**config.mk**
```make
export PLATFORM = asap7
export DESIGN_NAME = fb_arbiter
export DESIGN_NICKNAME = d
export VERILOG_FILES = /design/src/rtl/fb_arbiter.sv
export SDC_FILE = /design/constraint.sdc
export NUM_CORES = 1
export LEC_CHECK = 0
export BUFFER_PORTS_ARGS = -buffer_cell BUFx2_ASAP7_75t_R
export CORE_ASPECT_RATIO = 1.1
export CORE_MARGIN = 1.5
export CORE_UTILIZATION = 50
export CORNER = BC
export DETAILED_ROUTE_END_ITERATION = 8
export GPL_TIMING_DRIVEN = 0
export PLACE_DENSITY = 0.89
export RECOVER_POWER = 25
export REMOVE_ABC_BUFFERS = 1
export SETUP_SLACK_MARGIN = 50.0
export SYNTH_ARGS = -nofsm -noshare
export SYNTH_HDL_FRONTEND = slang
export SYNTH_SLANG_ARGS = --single-unit
```
**constraint.sdc**
```tcl
# times in ps, capacitances in fF
create_clock -name clk_i -period 210 [get_ports clk_i]
set_input_delay 10.5 -clock clk_i [delete_from_list [all_inputs] [get_ports clk_i]]
set_output_delay 10.5 -clock clk_i [all_outputs]
set_load 2 [all_outputs]
```
**src/rtl/fb_arbiter.sv**
```systemverilog
// fb_arbiter: frame-buffer SRAM arbiter between a display-side reader and a
// capture-side writer sharing one asynchronous SRAM port.
// Reads take two cycles (address, data) and can run back to back; writes take
// a setup cycle and a one-cycle WE_N pulse, then always return to S_IDLE.
// That idle cycle is the bus turnaround.
// Optional build macro FB_ARB_STARVE_GUARD_EN adds a write-starvation counter.
// With the macro, a write that has waited STARVE_MAX cycles beats a pending read.
// Without the macro, reads always have strict priority.
module fb_arbiter #(
    parameter int ADDR_W     = 18,
    parameter int DATA_W     = 16,
    parameter int STARVE_MAX = 8
) (
    input  logic              clk_i,
    input  logic              rst_i,
    input  logic              rd_req_i,
    input  logic [ADDR_W-1:0] rd_addr_i,
    output logic              rd_gnt_o,
    output logic              rd_valid_o,
    output logic [DATA_W-1:0] rd_data_o,
    input  logic              wr_req_i,
    input  logic [ADDR_W-1:0] wr_addr_i,
    input  logic [DATA_W-1:0] wr_data_i,
    output logic              wr_gnt_o,
    output logic [ADDR_W-1:0] sram_addr_o,
    output logic [DATA_W-1:0] sram_dq_out_o,
    input  logic [DATA_W-1:0] sram_dq_in_i,
    output logic              sram_dq_oe_o,
    output logic              sram_oe_n_o,
    output logic              sram_we_n_o
);

    typedef enum logic [2:0] {
        S_IDLE,
        S_RD_A,
        S_RD_D,
        S_WR_S,
        S_WR_P
    } state_t;

    state_t            state_q, state_d;
    logic [ADDR_W-1:0] sram_addr_q, sram_addr_d;
    logic [DATA_W-1:0] sram_dq_out_q, sram_dq_out_d;
    logic              sram_dq_oe_q, sram_dq_oe_d;
    logic              sram_oe_n_q, sram_oe_n_d;
    logic              sram_we_n_q, sram_we_n_d;
    logic              rd_gnt_q, rd_gnt_d;
    logic              wr_gnt_q, wr_gnt_d;
    logic              rd_valid_q, rd_valid_d;
    logic [DATA_W-1:0] rd_data_q, rd_data_d;
    logic              arb_en;
    logic              force_wr;

    // A starvation threshold below one cycle is meaningless.
    // This named block is elaborated only for such an illegal value.
    if (STARVE_MAX < 1) begin : g_bad_starve_max
    end

`ifdef FB_ARB_STARVE_GUARD_EN
    localparam int CNT_W = $clog2(STARVE_MAX + 1);

    logic [CNT_W-1:0] wait_cnt_q, wait_cnt_d;

    // Count cycles a write waits ungranted, saturating at STARVE_MAX.
    always_comb begin
        wait_cnt_d = wait_cnt_q;
        if (!wr_req_i || wr_gnt_q) begin
            wait_cnt_d = '0;
        end else if (wait_cnt_q != CNT_W'(STARVE_MAX)) begin
            wait_cnt_d = wait_cnt_q + 1'b1;
        end
    end

    // Wait counter register.
    always_ff @(posedge clk_i or posedge rst_i) begin
        if (rst_i) begin
            wait_cnt_q <= '0;
        end else begin
            wait_cnt_q <= wait_cnt_d;
        end
    end

    assign force_wr = wr_req_i && (wait_cnt_q == CNT_W'(STARVE_MAX));
`else
    assign force_wr = 1'b0;
`endif

    // Next-state logic and registered SRAM/handshake outputs.
    always_comb begin
        state_d       = state_q;
        sram_addr_d   = sram_addr_q;
        sram_dq_out_d = sram_dq_out_q;
        sram_dq_oe_d  = sram_dq_oe_q;
        sram_oe_n_d   = sram_oe_n_q;
        sram_we_n_d   = sram_we_n_q;
        rd_gnt_d      = 1'b0;
        wr_gnt_d      = 1'b0;
        rd_valid_d    = 1'b0;
        rd_data_d     = rd_data_q;
        arb_en        = 1'b0;

        case (state_q)
            S_IDLE: begin
                arb_en = 1'b1;
            end
            S_RD_A: begin
                state_d = S_RD_D;
            end
            S_RD_D: begin
                // Capture the read word, then fall back to idle unless re-arbitrated.
                rd_data_d   = sram_dq_in_i;
                rd_valid_d  = 1'b1;
                sram_oe_n_d = 1'b1;
                state_d     = S_IDLE;
                arb_en      = 1'b1;
            end
            S_WR_S: begin
                sram_we_n_d = 1'b0;
                state_d     = S_WR_P;
            end
            S_WR_P: begin
                // Release the bus; the mandatory pass through S_IDLE is the turnaround.
                sram_we_n_d  = 1'b1;
                sram_dq_oe_d = 1'b0;
                state_d      = S_IDLE;
            end
            default: begin
                state_d = S_IDLE;
            end
        endcase

        if (arb_en) begin
            if (wr_req_i && (!rd_req_i || force_wr)) begin
                sram_addr_d   = wr_addr_i;
                sram_dq_out_d = wr_data_i;
                sram_dq_oe_d  = 1'b1;
                wr_gnt_d      = 1'b1;
                state_d       = S_WR_S;
            end else if (rd_req_i) begin
                sram_addr_d = rd_addr_i;
                sram_oe_n_d = 1'b0;
                rd_gnt_d    = 1'b1;
                state_d     = S_RD_A;
            end
        end
    end

    // State and output registers; reset immediately frees the SRAM bus.
    always_ff @(posedge clk_i or posedge rst_i) begin
        if (rst_i) begin
            state_q       <= S_IDLE;
            sram_addr_q   <= '0;
            sram_dq_out_q <= '0;
            sram_dq_oe_q  <= 1'b0;
            sram_oe_n_q   <= 1'b1;
            sram_we_n_q   <= 1'b1;
            rd_gnt_q      <= 1'b0;
            wr_gnt_q      <= 1'b0;
            rd_valid_q    <= 1'b0;
            rd_data_q     <= '0;
        end else begin
            state_q       <= state_d;
            sram_addr_q   <= sram_addr_d;
            sram_dq_out_q <= sram_dq_out_d;
            sram_dq_oe_q  <= sram_dq_oe_d;
            sram_oe_n_q   <= sram_oe_n_d;
            sram_we_n_q   <= sram_we_n_d;
            rd_gnt_q      <= rd_gnt_d;
            wr_gnt_q      <= wr_gnt_d;
            rd_valid_q    <= rd_valid_d;
            rd_data_q     <= rd_data_d;
        end
    end

    assign rd_gnt_o      = rd_gnt_q;
    assign wr_gnt_o      = wr_gnt_q;
    assign rd_valid_o    = rd_valid_q;
    assign rd_data_o     = rd_data_q;
    assign sram_addr_o   = sram_addr_q;
    assign sram_dq_out_o = sram_dq_out_q;
    assign sram_dq_oe_o  = sram_dq_oe_q;
    assign sram_oe_n_o   = sram_oe_n_q;
    assign sram_we_n_o   = sram_we_n_q;

endmodule
```
**asap7_excerpts/config.mk**
```make
# Excerpt of asap7/config.mk
# The design's config.mk overrides what is set with ?=.
export DONT_USE_CELLS          = *x1p*_ASAP7* *xp*_ASAP7*
export DONT_USE_CELLS          += SDF* ICG*
export IO_PLACER_H             ?= M4
export IO_PLACER_V             ?= M5
export MIN_ROUTING_LAYER       ?= M2
export MIN_CLK_ROUTING_LAYER   ?= M4
export MAX_ROUTING_LAYER       ?= M7
```
**asap7_excerpts/tech.lef**
```lef
# Excerpt of asap7/lef/asap7_tech_1x_201209.lef
LAYER M2
  TYPE ROUTING ;
  DIRECTION HORIZONTAL ;
  WIDTH 0.018 ;
  PITCH 0.045 0.036 ;
END M2
LAYER M3
  TYPE ROUTING ;
  DIRECTION VERTICAL ;
  PITCH 0.036 ;
  WIDTH 0.018 ;
END M3
LAYER M4
  TYPE ROUTING ;
  DIRECTION HORIZONTAL ;
  PITCH 0.048 ;
  WIDTH 0.024 ;
END M4
LAYER M5
  TYPE ROUTING ;
  DIRECTION VERTICAL ;
  PITCH 0.048 ;
  WIDTH 0.024 ;
END M5
LAYER M6
  TYPE ROUTING ;
  DIRECTION HORIZONTAL ;
  PITCH 0.064 ;
  WIDTH 0.032 ;
END M6
LAYER M7
  TYPE ROUTING ;
  DIRECTION VERTICAL ;
  PITCH 0.064 ;
  WIDTH 0.032 ;
  TYPE ROUTING ;
  DIRECTION VERTICAL ;
END M7
# Excerpt of asap7/lef/asap7sc7p5t_28_R_1x_220121a.lef
SITE asap7sc7p5t
  CLASS CORE ;
  SIZE 0.054 BY 0.270 ;
END asap7sc7p5t
```
**asap7_excerpts/setRC.tcl**
```tcl
# Excerpt of asap7/setRC.tcl
# Resistance in kohm and capacitance in fF, per um of wire. Final timing uses extracted values instead.
set_layer_rc -layer M2 -resistance 4.62311E-02 -capacitance 1.84542E-01
set_layer_rc -layer M3 -resistance 3.63251E-02 -capacitance 1.53955E-01
set_layer_rc -layer M4 -resistance 2.03083E-02 -capacitance 1.89434E-01
set_layer_rc -layer M5 -resistance 1.93005E-02 -capacitance 1.71593E-01
set_layer_rc -layer M6 -resistance 1.18619E-02 -capacitance 1.76146E-01
set_layer_rc -layer M7 -resistance 1.25311E-02 -capacitance 1.47030E-01
set_wire_rc -signal -resistance 3.23151E-02 -capacitance 1.73323E-01
set_wire_rc -clock -resistance 5.13971E-02 -capacitance 1.44549E-01
```
**asap7_excerpts/cells.lib**
```liberty
/* An excerpt, not the whole library; the values are those that the flow read. Cells: for some kinds
   of gate, the type with the most instances after synthesis of run 1. It also covers part of the
   worst setup path after synthesis of run 1. Delay tables are given for some arcs of that path, cut
   to the rows and columns near its slews and loads. Where several tables fit an arc's edges, the
   slowest sets its delay; tables that set no delay on this path are left out. All files have the
   units and conditions of the first. Everything else is left out. */
/* asap7/lib/NLDM/asap7sc7p5t_AO_RVT_FF_nldm_211120.lib.gz */
library (asap7sc7p5t_AO_RVT_FF_nldm_211120) {
  delay_model : table_lookup;
  capacitive_load_unit (1,ff);
  leakage_power_unit : "1pW";
  time_unit : "1ps";
  voltage_unit : "1V";
  nom_temperature : 0;
  nom_voltage : 0.77;
  operating_conditions (PVT_0P77V_0C) {
    process : 1;
    temperature : 0;
    voltage : 0.77;
  }
  lu_table_template (delay_template_7x7_x1) {
    variable_1 : input_net_transition;
    variable_2 : total_output_net_capacitance;
  }
  cell (AO21x2_ASAP7_75t_R) {
    area : 0.10206;
    pin (Y) {
      direction : output;
      function : "(A1 * A2) + (B)";
      timing () {
        related_pin : "B";
        timing_sense : positive_unate;
        timing_type : combinational;
        when : "(!A1 * A2)";
        cell_rise (delay_template_7x7_x1) {
          index_1 ("20, 40");
          index_2 ("1.44, 2.88");
          values ( \
            "15.9764, 18.2653", \
            "19.4953, 21.8314" \
          );
        }
      }
    }
    pin (A1) {
      direction : input;
      capacitance : 0.619635;
    }
    pin (A2) {
      direction : input;
      capacitance : 0.635558;
    }
    pin (B) {
      direction : input;
      capacitance : 0.635811;
    }
  }
}
/* asap7/lib/NLDM/asap7sc7p5t_INVBUF_RVT_FF_nldm_220122.lib.gz */
library (asap7sc7p5t_INVBUF_RVT_FF_nldm_211120) {
  lu_table_template (delay_template_7x7_x1) {
    variable_1 : input_net_transition;
    variable_2 : total_output_net_capacitance;
  }
  cell (BUFx2_ASAP7_75t_R) {
    area : 0.0729;
    pin (Y) {
      direction : output;
      function : "A";
      timing () {
        related_pin : "A";
        timing_sense : positive_unate;
        timing_type : combinational;
        cell_rise (delay_template_7x7_x1) {
          index_1 ("10, 20, 40");
          index_2 ("5.76, 11.52");
          values ( \
            "20.7855, 28.5441", \
            "23.4934, 31.2509", \
            "27.2907, 35.1222" \
          );
        }
      }
    }
    pin (A) {
      direction : input;
      capacitance : 0.577042;
    }
  }
  cell (INVx1_ASAP7_75t_R) {
    area : 0.04374;
    leakage_power () {
      value : 32.6162;
    }
    pin (Y) {
      direction : output;
      function : "!A";
    }
    pin (A) {
      direction : input;
      capacitance : 0.683716;
    }
  }
}
/* asap7/lib/NLDM/asap7sc7p5t_OA_RVT_FF_nldm_211120.lib.gz */
library (asap7sc7p5t_OA_RVT_FF_nldm_211120) {
  lu_table_template (delay_template_7x7_x1) {
    variable_1 : input_net_transition;
    variable_2 : total_output_net_capacitance;
  }
  cell (OA21x2_ASAP7_75t_R) {
    area : 0.10206;
    leakage_power () {
      value : 118.393;
    }
    pin (Y) {
      direction : output;
      function : "(A1 * B) + (A2 * B)";
    }
    pin (A1) {
      direction : input;
      capacitance : 0.618357;
    }
    pin (A2) {
      direction : input;
      capacitance : 0.64849;
    }
    pin (B) {
      direction : input;
      capacitance : 0.636321;
    }
  }
  cell (OA31x2_ASAP7_75t_R) {
    area : 0.2187;
    pin (Y) {
      direction : output;
      function : "(A1 * B1) + (A2 * B1) + (A3 * B1)";
      timing () {
        related_pin : "A1";
        timing_sense : positive_unate;
        timing_type : combinational;
        cell_rise (delay_template_7x7_x1) {
          index_1 ("10, 20, 40, 80");
          index_2 ("1.44, 2.88");
          values ( \
            "22.3755, 25.1763", \
            "25.3348, 28.122", \
            "30.8592, 33.5804", \
            "38.2093, 41.0814" \
          );
        }
      }
    }
    pin (A1) {
      direction : input;
      capacitance : 0.976859;
    }
    pin (A2) {
      direction : input;
      capacitance : 0.981166;
    }
    pin (A3) {
      direction : input;
      capacitance : 1.15869;
    }
    pin (B1) {
      direction : input;
      capacitance : 0.556164;
    }
  }
}
/* asap7/lib/NLDM/asap7sc7p5t_SIMPLE_RVT_FF_nldm_211120.lib.gz */
library (asap7sc7p5t_SIMPLE_RVT_FF_nldm_250407) {
  lu_table_template (delay_template_7x7) {
    variable_1 : input_net_transition;
    variable_2 : total_output_net_capacitance;
  }
  cell (AND3x1_ASAP7_75t_R) {
    area : 0.08748;
    cell_leakage_power : 64.4823;
    leakage_power () {
      value : 64.4823;
    }
    pin (Y) {
      direction : output;
      function : "(A * B * C)";
    }
    pin (A) {
      direction : input;
      capacitance : 0.653322;
    }
    pin (B) {
      direction : input;
      capacitance : 0.612447;
    }
    pin (C) {
      direction : input;
      capacitance : 0.645417;
    }
  }
  cell (NAND2x2_ASAP7_75t_R) {
    area : 0.1458;
    pin (Y) {
      direction : output;
      function : "(!A) + (!B)";
      timing () {
        related_pin : "A";
        timing_sense : negative_unate;
        timing_type : combinational;
        cell_rise (delay_template_7x7) {
          index_1 ("40, 80");
          index_2 ("2.88, 5.76, 11.52");
          values ( \
            "19.5022, 24.8643, 33.517", \
            "26.5498, 33.5988, 44.9362" \
          );
        }
      }
    }
    pin (A) {
      direction : input;
      capacitance : 2.09909;
    }
    pin (B) {
      direction : input;
      capacitance : 2.22176;
    }
  }
}
/* asap7/lib/NLDM/asap7sc7p5t_SEQ_RVT_FF_nldm_220123.lib */
library (asap7sc7p5t_SEQ_RVT_FF_nldm_220123) {
  lu_table_template (delay_template_7x7) {
    variable_1 : input_net_transition;
    variable_2 : total_output_net_capacitance;
  }
  cell (DFFASRHQNx1_ASAP7_75t_R) {
    area : 0.37908;
    leakage_power () {
      value : 190.671;
    }
    pin (QN) {
      direction : output;
      function : "IQN";
      timing () {
        related_pin : "CLK";
        timing_sense : non_unate;
        timing_type : rising_edge;
        cell_fall (delay_template_7x7) {
          index_1 ("5, 10, 20");
          index_2 ("5.76, 11.52");
          values ( \
            "56.3899, 71.9257", \
            "57.9249, 73.4601", \
            "60.73, 76.2625" \
          );
        }
      }
    }
    pin (CLK) {
      direction : input;
      capacitance : 0.503152;
    }
    pin (D) {
      direction : input;
      capacitance : 0.623429;
    }
    pin (RESETN) {
      direction : input;
      capacitance : 0.802909;
    }
    pin (SETN) {
      direction : input;
      capacitance : 1.16446;
    }
    ff (IQN,IQNN) {
      clear : "!SETN";
      clocked_on : "CLK";
      next_state : "!D";
      preset : "!RESETN";
    }
  }
}
```
Yosys cells after proc, flatten, opt, wreduce, memory -nomap -nowiden --
Index checks and enable logic that the tools add are counted.
Word-level totals: register bits after elaboration 59
Cells by class: eq/ne operators 4, mux-type cells 21, reductions and logical operators 8
Operators with widths (number):
- $mux W18 | 2
- $mux W1 | 14
- $mux W3 | 3
- $pmux W3 S3 | 1
- $eq A3 B2 Y1 const B | 2
- $reduce_and A2 Y1 | 2
- $reduce_bool A2 Y1 | 2
- $eq A3 B1 Y1 const B | 1
- $eq A3 B3 Y1 const B | 1
- $logic_not A3 Y1 | 1
- $pmux W1 S2 | 1
- $reduce_or A2 Y1 | 1
- $logic_and A1 B1 Y1 | 1
- $logic_not A1 Y1 | 1

Longest topological paths before layout --
Gate-level depths: netlist of run 1.
depth after elaboration 5, depth in mapped cells 8

Worst setup path after synthesis of run 1 --
Ideal clock, no wire load.
path kind reg2reg, from register state_q[2], to register sram_addr_q[0] (netlist: sram_addr_o[0]), library setup time 14.8 ps, arrival 168.2 ps, data required time 195.2 ps, path slack 27.0 ps, stages on the path, launching flop included 6, clock period less this slack 183.0 ps, cell sequence DFFASRHQNx1 -> NAND2x2 -> AO21x2 -> BUFx12f -> BUFx2 -> OA31x2
On the way: longest elaborated chain between the ends 4
Ends and longest elaborated chain:
- start: declaration | RTL line 41 | state_t state_q, state_d;
- start signal: assignment | RTL line 162 | state_q <= state_d;
- $eq A3 B2 Y1 / $logic_not A3 Y1 (equally long branches) | RTL line 102 | case (state_q)
- $reduce_or A2 Y1 (no line) *
- $mux W1 * | RTL line 102
- $reduce_and A2 Y1 (no line) *
- end signal: assignment | RTL line 163 | sram_addr_q <= sram_addr_d;
- end: declaration | RTL line 42 | logic [ADDR_W-1:0] sram_addr_q, sram_addr_d;
Mark *: on every way between the ends. The rest lies on a longest branch, timed or not. A chain may end at the register's enable or synchronous reset.

Worst setup path after layout of run 1 --
from register state_q[0], to register sram_addr_q[0] (netlist: sram_addr_o[0])
Same word-level chain as after synthesis.

The excerpt's cells in the synthesized netlist of run 1 --
Cells by type:
- INVx1 | number 60, area of all instances 2.624 sq um
- DFFASRHQNx1 | number 59, area of all instances 22.366 sq um
- OA21x2 | number 50, area of all instances 5.103 sq um
- AND3x1 | number 21, area of all instances 1.837 sq um
- OA31x2 | number 18, area of all instances 3.937 sq um
- BUFx2 | number 18, area of all instances 1.312 sq um
- NAND2x2 | number 1, area of all instances 0.146 sq um
- AO21x2 | number 1, area of all instances 0.102 sq um
- other types (13) | number 67, area of all instances 6.503 sq um
- total | number 295, area of all instances 43.930 sq um

Cell delays on the worst setup path before layout of run 1 --
Ideal clock, no wire load.
Launch: path kind reg2reg, launch clock arrival 0.0 ps
Arcs:
- DFFASRHQNx1 | arc CLK->QN, edge in and out rise->fall, input transition 0.0 ps, output load 5.86 fF, cell delay 55.1 ps, output arrival 55.1 ps
- NAND2x2 | arc A->Y, edge in and out fall->rise, input transition 40.9 ps, output load 5.36 fF, cell delay 24.3 ps, output arrival 79.5 ps
- AO21x2 | arc B->Y, edge in and out rise->rise, input transition 28.2 ps, output load 2.60 fF, cell delay 19.3 ps, output arrival 98.7 ps
- BUFx12f | arc A->Y, edge in and out rise->rise, input transition 12.3 ps, output load 13.37 fF, cell delay 16.2 ps, output arrival 115.0 ps
- BUFx2 | arc A->Y, edge in and out rise->rise, input transition 11.6 ps, output load 9.59 fF, cell delay 26.4 ps, output arrival 141.4 ps
- OA31x2 | arc A1->Y, edge in and out rise->rise, input transition 31.2 ps, output load 0.62 fF, cell delay 26.9 ps, output arrival 168.2 ps
At the end point: arrival 168.2 ps, data required time 195.2 ps, path slack 27.0 ps

==> run_results.csv, run 1 <==
group,metric,value,unit
floorplan,dieArea,153,um^2
finish,final_nets,641,
clock_network,cts_root_buffer,"BUFx2",
route,ant_nets,0,
place,dpl_worst_slack,-68.3,ps
pwr,p_sw,0.874,mW
sta,fin_skew,4.08,ps
sta,worstMarginPinSlew,195,ps
sta,hold-worst-slack,1.45,ps
critical_path,crit_chain,"NAND2x2, AO21x2, INVx8, OR2x2, OA31x2",
run,drv_cap,0,
clock_network,tritoncts,"built",
critical_path,crit_type,"reg2reg",
floorplan,fp-row-count,35,
clock_network,ctsLongestPathBuffers,2,
pwr,switching_share,35.0,%
pwr,power_leakage,32.1,nW
floorplan,start_util,52.2,%
sta,period_needed,167,ps
floorplan,io_pins,128,
route,dr.pass1.iters,4,
route,dr_wl_m4,148,um
sta,rsz0062_at_grt,"true",
synthesis,synth_seq_area_share,50.9,%
critical_path,crit_path_top_delay_cell,"DFFASRHQNx1",
sta,finalMaxSlewViolations,0,
place,dp_hpwl,777,um
outcome,status,"finished clean",
finish,area_growth,49.1,%
pwr,pwr_density_cell,38100,nW/um^2
worst_hold_path,hold_path_class,"in2reg",
global_route,grt_use_total,9.56,%
finish,n_antenna_cell,0,
synthesis,synth_area,43.9,um^2
finish,layout_common_cells,"221 x BUFx2, 59 x INVx1, 59 x DFFASRHQNx1, 59 x TIEHIx1, 50 x OA21x2",
critical_path,endpoint_kind,"flop",
synthesis,ys_ff_latch,59,
clock_network,path_clk_slew,23,ps
pwr,clockPowerShare,13.9,%
route,routed_via_density,6.24,
finish,final_common_cell,"BUFx2",
critical_path,crit_required,241,ps
synthesis,avgSynthCellArea,0.149,um^2
pwr,combPwrFrac,52.9,%
finish,drive_above_1_share,59.1,%
critical_path,crit_fanout,19,
place,gp_congestion,0.537,
pwr,ir_worst_vdd,0.00868,V
sta,setup_slack,42.7,ps
clock_network,cts_sinks,59,
pwr,pwr-share-seq,33.2,%
global_route,grt_pass1_vias,3883,
place,dp_cells,529,
clock_network,clk_latency,44,ps
sta,setup_viol,0,
route,vias,4016,
pwr,p_int,1.62,mW
critical_path,critPathBufInv,1,
floorplan,core-area,84.2,um^2
clock_network,cts_buffers,9,
place,io_buffers,127,
synthesis,synth_warnings,1,
finish,fin_cells,644,
critical_path,critPathArrivalTime,198,ps
critical_path,critPathTopFamily,"flip-flops",
route,drt-total-wl,1230,um
route,wl_m3,623,um
sta,fin_crit_sh,79.7,%
clock_network,htree_levels,3,
floorplan,die_w,11.9,um
critical_path,cp-start-kind,"flop",
critical_path,critPathMaxStageDelay,53,ps
route,wl_m2,366,um
sta,timing.slew.headroom,39.2,%
route,wl_per_cell,1.91,um
synthesis,syn_inst,295,
floorplan,die_y,12.8,um
sta,finalHoldViolations,0,
route,drc,0,
global_route,grt_pass1_wl,1880,um
finish,post-route-util,77.8,%
finish,regArea,22.4,um^2
finish,fill_cells,357,
finish,multi_input_area,16.9,um^2
synthesis,synth_cell_types,21,
route,drt_iter0_markers,71,
sta,max_freq,5980,MHz
global_route,grt_max_degree,37,
global_route,gr-total-overflow,0,
==> power groups by stage <==
stage | Sequential [mW] | Combinational [mW] | Clock [mW]
finish | 0.829 | 1.32 | 0.348
global route | 0.840 | 1.38 | 0.360
CTS | 0.826 | 1.29 | 0.350
detailed placement | 0.855 | 1.16 | 0
global placement | 0.854 | 1.15 | 0
floorplan | 0.844 | 0.823 | 0
==> final timing paths <==
| path | startpoint | endpoint | slack, ps | depth (start not counted) |
|---|---|---|---|---|
| setup / recovery | state_q[0] | sram_addr_o[0] | 43 | 5 |
| min in group asynchronous | rst_i | rd_data_o[10] | 33 | 4 |
| hold / removal | wr_addr_i[14] | sram_addr_o[14] | 1 | 4 |
| setup reg to reg | state_q[0] | sram_addr_o[0] | 43 | 5 |
| max in group asynchronous | rst_i | sram_we_n_o | 49 | 5 |
| hold reg to reg | sram_dq_oe_o | sram_dq_oe_o | 48 | 2 |
==> metal layers <==
metal / up-vias / track usage (%) / part of all wire [%]
M4: 90 / 2.86 / 12
M2: 2114 / 18.9 / 30
M1: 1456 / - / -
M6: 0 / 0 / 0
M5: 2 / 4.80 / 7.4
M3: 354 / 20.2 / 51
M7: - / 0 / 0
==> cell families (layout without fill, tap and decap cells) <==
logic type	Yosys count	count (layout)	share of synthesized area [%]
other	1	59	0.0996
AO/OA/AOI/OAI	73	73	21.7
AND/OR/NAND/NOR	78	79	16.2
flip-flops	59	59	50.9
buffers and inverters	84	304	11.0
==> tightest hold or removal path, delay by kind of cell <==
family,cells,cell delay (ps)
simple gates,1,11
buf+inv,2,23
compound gates,1,16
==> stage by stage <==
stage	power [mW]	cell area, um^2	setup TNS [ps]
detailed placement	2.01	56.1	-1577
global placement	2.00	55.8	-1487
CTS	2.47	64.9	0
global route	2.58	65.5	0
finish	2.50	65.5	0
floorplan	1.67	44.5	-88.6
==> layout make-up <==
cell class,instances,area share [%]
sequential,59,34.2
timing repair buffer,226,25.8
multi-input combinational,152,25.8
inverter,62,4.39
tie,59,3.94
tap,70,3.12
clock buffer,14,2.52
clock inverter,2,0.245
==> registers in the layout, summed over array words and instances, names as in the netlist <==
| name | flops |
|---|---|
| sram_we_n_o | 1 |
| sram_addr_o | 18 |
| sram_dq_oe_o | 1 |
| rd_valid_o | 1 |
| sram_oe_n_o | 1 |
| rd_gnt_o | 1 |
| state_q | 3 |
| wr_gnt_o | 1 |
| rd_data_o | 16 |
| sram_dq_out_o | 16 |
==> synth_stat cells <==
master	number	area (um^2)
NAND2x2	1	0.146
AO21x1	3	0.262
BUFx2	18	1.31
TIEHIx1	1	0.0437
DFFASRHQNx1	59	22.4
OR4x1	16	1.63
BUFx3	2	0.175
NOR2x1	1	0.0875
INVx2	1	0.0583
NAND2x1	2	0.175
OA21x2	50	5.10
OR3x1	16	1.40
INVx1	60	2.62
OA31x2	18	3.94
AND3x1	21	1.84
OA22x2	1	0.146
OR2x2	20	1.75
INVx8	1	0.146
BUFx12f	2	0.525
AND4x1	1	0.102
AO21x2	1	0.102
==> timing repair <==
action,4_1_cts,5_1_grt
setup endpoints to repair,55,31
hold buffers,77,8
resized for setup,7,1
setup buffers,10,3
cloned,1,0
hold endpoints to repair,80,6
pin swaps,2,0
Power figures use the tool's default switching activity.
==> run 2: changes to the inputs <==
--- a/config.mk
+++ b/config.mk
@@ -8,11 +8,11 @@
 export BUFFER_PORTS_ARGS = -buffer_cell BUFx2_ASAP7_75t_R
 export CORE_ASPECT_RATIO = 1.1
 export CORE_MARGIN = 1.5
-export CORE_UTILIZATION = 50
+export CORE_UTILIZATION = 46
 export CORNER = BC
 export DETAILED_ROUTE_END_ITERATION = 8
 export GPL_TIMING_DRIVEN = 0
-export PLACE_DENSITY = 0.89
+export PLACE_DENSITY = 0.86
 export RECOVER_POWER = 25
 export REMOVE_ABC_BUFFERS = 1
 export SETUP_SLACK_MARGIN = 50.0
==> constraint.sdc (replaced) <==
# times in ps, capacitances in fF
create_clock -name clk_i -period 140 [get_ports clk_i]
set_input_delay 7 -clock clk_i [delete_from_list [all_inputs] [get_ports clk_i]]
set_output_delay 7 -clock clk_i [all_outputs]
set_load 2 [all_outputs]
==> run_results.csv, run 2 (synthesis results as in run 1) <==
group,metric,value,unit
pwr,pwr_density_cell,59200,nW/um^2
critical_path,cp-start-kind,"input pin",
route,wl_m2,438,um
sta,finalMaxSlewViolations,0,
sta,setup_tns,-1167,ps
finish,fill_cells,361,
finish,final_common_cell,"BUFx2",
outcome,status,"finished with violations",
route,ant_nets,0,
critical_path,critPathArrivalTime,198,ps
critical_path,crit_chain,"BUFx2, INVx3, AO21x2, BUFx6f, INVx8, OR2x2, OA31x2",
sta,setup_viol,58,
global_route,grt_max_degree,37,
finish,n_antenna_cell,0,
finish,drive_above_1_share,64.0,%
route,drt_iter0_markers,93,
global_route,grt_pass1_vias,4374,
worst_hold_path,hold_path_class,"in2reg",
floorplan,die_y,13.2,um
place,dp_hpwl,788,um
finish,fin_cells,729,
route,wl_per_cell,2.13,um
sta,rsz0062_at_grt,"true",
sta,max_freq,5920,MHz
sta,fin_skew,3.33,ps
finish,area_growth,67.5,%
critical_path,critPathMaxStageDelay,38,ps
clock_network,clk_latency,44,ps
floorplan,fp-row-count,37,
route,wl_m3,834,um
pwr,switching_share,35.2,%
sta,finalHoldViolations,0,
route,drt-total-wl,1560,um
place,dpl_worst_slack,-141,ps
clock_network,path_clk_slew,22,ps
global_route,grt_use_total,11.0,%
run,drv_cap,0,
pwr,pwr-share-seq,28.3,%
critical_path,crit_required,170,ps
floorplan,core-area,92.8,um^2
floorplan,start_util,47.3,%
global_route,gr-total-overflow,0,
place,io_buffers,127,
pwr,ir_worst_vdd,0.0192,V
route,vias,4562,
critical_path,crit_path_top_delay_cell,"INVx3",
finish,layout_common_cells,"204 x BUFx2, 90 x BUFx3, 59 x INVx1, 59 x DFFASRHQNx1, 59 x TIEHIx1",
route,drc,0,
floorplan,dieArea,163,um^2
sta,timing.slew.headroom,43.7,%
route,routed_via_density,6.26,
global_route,grt_pass1_wl,2240,um
pwr,p_int,2.82,mW
place,dp_cells,533,
clock_network,cts_root_buffer,"BUFx2",
pwr,clockPowerShare,10.6,%
finish,final_nets,722,
sta,period_needed,169,ps
place,gp_congestion,0.537,
pwr,p_sw,1.53,mW
sta,fin_crit_sh,121,%
clock_network,htree_levels,3,
pwr,power_leakage,38.9,nW
sta,worstMarginPinSlew,180,ps
sta,setup_slack,-28.9,ps
clock_network,ctsLongestPathBuffers,2,
critical_path,crit_fanout,35,
critical_path,endpoint_kind,"flop",
finish,largest_register_ffs,18,
clock_network,tritoncts,"built",
clock_network,cts_buffers,9,
floorplan,io_pins,128,
route,dr.pass1.iters,3,
pwr,combPwrFrac,61.1,%
outcome,violations,"negative setup slack",
floorplan,die_w,12.3,um
route,routed.top_layer,"M5",
clock_network,cts_sinks,59,
critical_path,crit_type,"in2reg",
route,dr_wl_m4,165,um
run 2: cell types whose count changed in the layout (fill, tap and decap cells not counted), sizes merged:
cell   before  now
INV        64   68
NOR2        1    2
BUF       240  314
NAND2       4    6
run 2: path summary, 6_finish.rpt:
path,from,to,slack (ps),cells past startpoint
setup / recovery,wr_req_i,sram_addr_o[13],-29,7
hold / removal,wr_data_i[10],sram_dq_out_o[10],4,4
setup reg to reg,state_q[0],sram_dq_out_o[0],-24,4
hold reg to reg,sram_dq_out_o[7],sram_dq_out_o[7],50,2
max in group asynchronous,rst_i,sram_we_n_o,-12,6
min in group asynchronous,rst_i,sram_addr_o[9],38,5
run 2: cell type report:
class | count | area (um^2) | share of cell area [%]
clock buffers | 13 | 1.31 | 1.78
clock inverters | 3 | 0.233 | 0.317
inverters | 62 | 2.87 | 3.90
multi-input cells | 155 | 17.3 | 23.5
flip-flops and latches | 59 | 22.4 | 30.4
well taps | 74 | 2.16 | 2.93
tie cells | 59 | 2.58 | 3.51
repair buffers | 301 | 24.5 | 33.3
repair inverters | 3 | 0.306 | 0.416
run 2: timing repair:
action	4_1_cts	5_1_grt
resized for setup	69	12
gates cloned	6	1
endpoints found under the setup margin	115	115
hold buffers	118	6
setup buffers	32	17
pin swaps	4	6
hold endpoints to repair	78	7
run 2: power groups by stage:
stage / logic, mW / clock network, mW / registers, mW
6_report: 2.66 / 0.463 / 1.23
5_1_grt: 2.75 / 0.481 / 1.24
4_1_cts: 2.38 / 0.456 / 1.22
3_5_place_dp: 1.75 / 0 / 1.28
3_3_place_gp: 1.72 / 0 / 1.28
2_1_floorplan: 1.23 / 0 / 1.27
run 2: through the flow:
step	utilization (%)	cell area, um^2	power (mW)	hold slack [ps]
global placement	60.2	55.9	3.00	33.4
CTS	76.8	71.3	4.05	0.316
finish	79.3	73.6	4.36	4.31
global route	79.3	73.6	4.47	1.06
floorplan	-	44.5	2.50	6.89
detailed placement	60.6	56.2	3.03	28.7
run 2: per-layer routing:
| layer | GRT usage (%) | vias to the layer above |
|---|---|---|
| M4 | 2.33 | 101 |
| M2 | 20.6 | 2421 |
| M5 | 5.74 | 0 |
| M1 | - | 1621 |
| M3 | 24.7 | 419 |
| M6 | 0 | 0 |
| M7 | 0 | - |
run 2: critical path, delay by kind of cell:
family / cells / cell delay (ps)
buffers and inverters: 4 / 94
AOI/OAI and AO/OA: 2 / 60
and+or+nand+nor: 1 / 14
==> run 3: changes to the inputs <==
--- a/config.mk
+++ b/config.mk
@@ -16,6 +16,7 @@
 export RECOVER_POWER = 25
 export REMOVE_ABC_BUFFERS = 1
 export SETUP_SLACK_MARGIN = 50.0
+export SKIP_LAST_GASP = 1
 export SYNTH_ARGS = -nofsm -noshare
 export SYNTH_HDL_FRONTEND = slang
 export SYNTH_SLANG_ARGS = --single-unit
==> run_results.csv, run 3 (synthesis results as in run 1) <==
group,metric,value,unit
outcome,status,"finished with violations",
outcome,violations,"negative setup slack",
sta,timing.slew.headroom,43.8,%
finish,final_nets,722,
sta,finalMaxSlewViolations,0,
clock_network,clk_latency,44,ps
place,io_buffers,127,
place,dp_hpwl,788,um
critical_path,crit_path_top_delay_cell,"INVx3",
sta,rsz0062_at_grt,"true",
pwr,p_int,2.82,mW
sta,finalHoldViolations,0,
critical_path,critPathBufInv,4,
sta,hold-worst-slack,4.33,ps
sta,worstMarginPinSlew,180,ps
route,dr_wl_m4,172,um
sta,fin_crit_sh,120,%
floorplan,core-area,92.8,um^2
place,gp_congestion,0.537,
critical_path,crit_type,"in2reg",
global_route,grt_pass1_wl,2240,um
critical_path,critPathArrivalTime,198,ps
route,wl_per_cell,2.14,um
clock_network,ctsLongestPathBuffers,2,
critical_path,crit_fanout,35,
route,drt-total-wl,1560,um
route,drc,0,
run,drv_cap,0,
clock_network,cts_sinks,59,
route,wl_m2,435,um
pwr,switching_share,35.2,%
sta,fin_skew,3.38,ps
clock_network,path_clk_slew,22,ps
finish,n_antenna_cell,0,
floorplan,start_util,47.3,%
route,wl_m3,826,um
critical_path,critPathTopFamily,"buffers and inverters",
pwr,combPwrFrac,61.1,%
route,routed_via_density,6.23,
route,ant_nets,0,
global_route,gr-total-overflow,0,
pwr,pwr-share-seq,28.3,%
clock_network,htree_levels,3,
sta,setup_viol,58,
floorplan,dieArea,163,um^2
finish,drive_above_1_share,64.0,%
floorplan,die_w,12.3,um
pwr,p_sw,1.53,mW
pwr,pwr_density_cell,59100,nW/um^2
critical_path,crit_chain,"BUFx2, INVx3, AO21x2, BUFx6f, INVx8, OR2x2, OA31x2",
finish,fill_cells,357,
global_route,grt_use_total,11.0,%
route,dr.pass1.iters,3,
floorplan,die_y,13.2,um
critical_path,cp-start-kind,"input pin",
route,drt_iter0_markers,72,
finish,largest_register_ffs,18,
floorplan,fp-row-count,37,
pwr,ir_worst_vdd,0.0192,V
finish,final_common_cell,"BUFx2",
worst_hold_path,hold_path_class,"in2reg",
pwr,clockPowerShare,10.7,%
clock_network,cts_buffers,9,
clock_network,cts_root_buffer,"BUFx2",
finish,layout_common_cells,"204 x BUFx2, 91 x BUFx3, 59 x INVx1, 59 x DFFASRHQNx1, 59 x TIEHIx1",
sta,max_freq,5940,MHz
route,vias,4539,
sta,setup_slack,-28.4,ps
clock_network,tritoncts,"built",
critical_path,critPathMaxStageDelay,38,ps
finish,area_growth,67.3,%
critical_path,crit_required,169,ps
global_route,grt_max_degree,37,
sta,period_needed,168,ps
global_route,grt_pass1_vias,4374,
pwr,power_leakage,38.9,nW
critical_path,endpoint_kind,"flop",
finish,post-route-util,79.2,%
floorplan,io_pins,128,
-- run 3: final cells by class --
type                            instances  area (um^2)  area share, %
Clock buffer                           13         1.31           1.79
Clock inverter                          3        0.233          0.317
Inverter                               62         2.87           3.91
Multi-Input combinational cell        155         17.3           23.5
Sequential cell                        59         22.4           30.4
Tap cell                               74         2.16           2.94
Tie cell                               59         2.58           3.51
Timing Repair Buffer                  301         24.4           33.2
Timing Repair inverter                  3        0.306          0.417
-- run 3: timing repair --
item / CTS / global route
hold buffers: 118 / 6
gates cloned: 6 / 1
hold endpoints to repair: 78 / 7
gates resized for setup: 69 / 10
setup buffers: 32 / 17
setup endpoints to repair: 115 / 115
pin swaps: 4 / 4
-- run 3: power by group through the flow --
| stage | clock, mW | sequential, mW | combinational [mW] |
|---|---|---|---|
| finish | 0.463 | 1.23 | 2.65 |
| global route | 0.481 | 1.24 | 2.74 |
| CTS | 0.456 | 1.22 | 2.38 |
| detailed placement | 0 | 1.28 | 1.75 |
| global placement | 0 | 1.28 | 1.72 |
| floorplan | 0 | 1.27 | 1.23 |
-- run 3: worst paths after layout --
path                                  start                 to  slack [ps]  cells past startpoint
max                                wr_req_i    sram_addr_o[13]         -28                      7
min in group asynchronous             rst_i     sram_addr_o[9]          38                      5
min reg2reg                sram_dq_out_o[7]   sram_dq_out_o[7]          50                      2
max in group asynchronous             rst_i        sram_we_n_o         -10                      6
min                           wr_data_i[10]  sram_dq_out_o[10]           4                      4
max reg2reg                      state_q[0]   sram_dq_out_o[6]         -24                      4
-- run 3: stage by stage --
stage               setup WS, ps  total power, mW  TNS (ps)  cell area [um^2]  std cells
finish                     -28.4             4.35     -1177              73.5        729
global route               -25.6             4.46     -1206              73.5        729
CTS                        -19.5             4.05      -719              71.3        705
detailed placement          -141             3.03     -5620              56.2        533
global placement            -137             3.00     -6065              55.9        532
floorplan                  -74.9             2.50     -2662              44.5        331
-- run 3: routing by layer --
layer	up-vias	share of wire [%]	global-route usage, %
M7	-	0	0
M6	0	0	0
M5	0	8.1	5.74
M4	109	11	2.33
M3	429	53	24.7
M2	2380	28	20.6
M1	1621	-	-
-- run 3: worst reg2reg max path: cells and delay by family (launching register included) --
| kind | cells | stage delay (ps) |
|---|---|---|
| AO/OA/AOI/OAI | 1 | 20 |
| AND/OR/NAND/NOR | 1 | 34 |
| flip-flops | 1 | 53 |
| buffers and inverters | 2 | 44 |
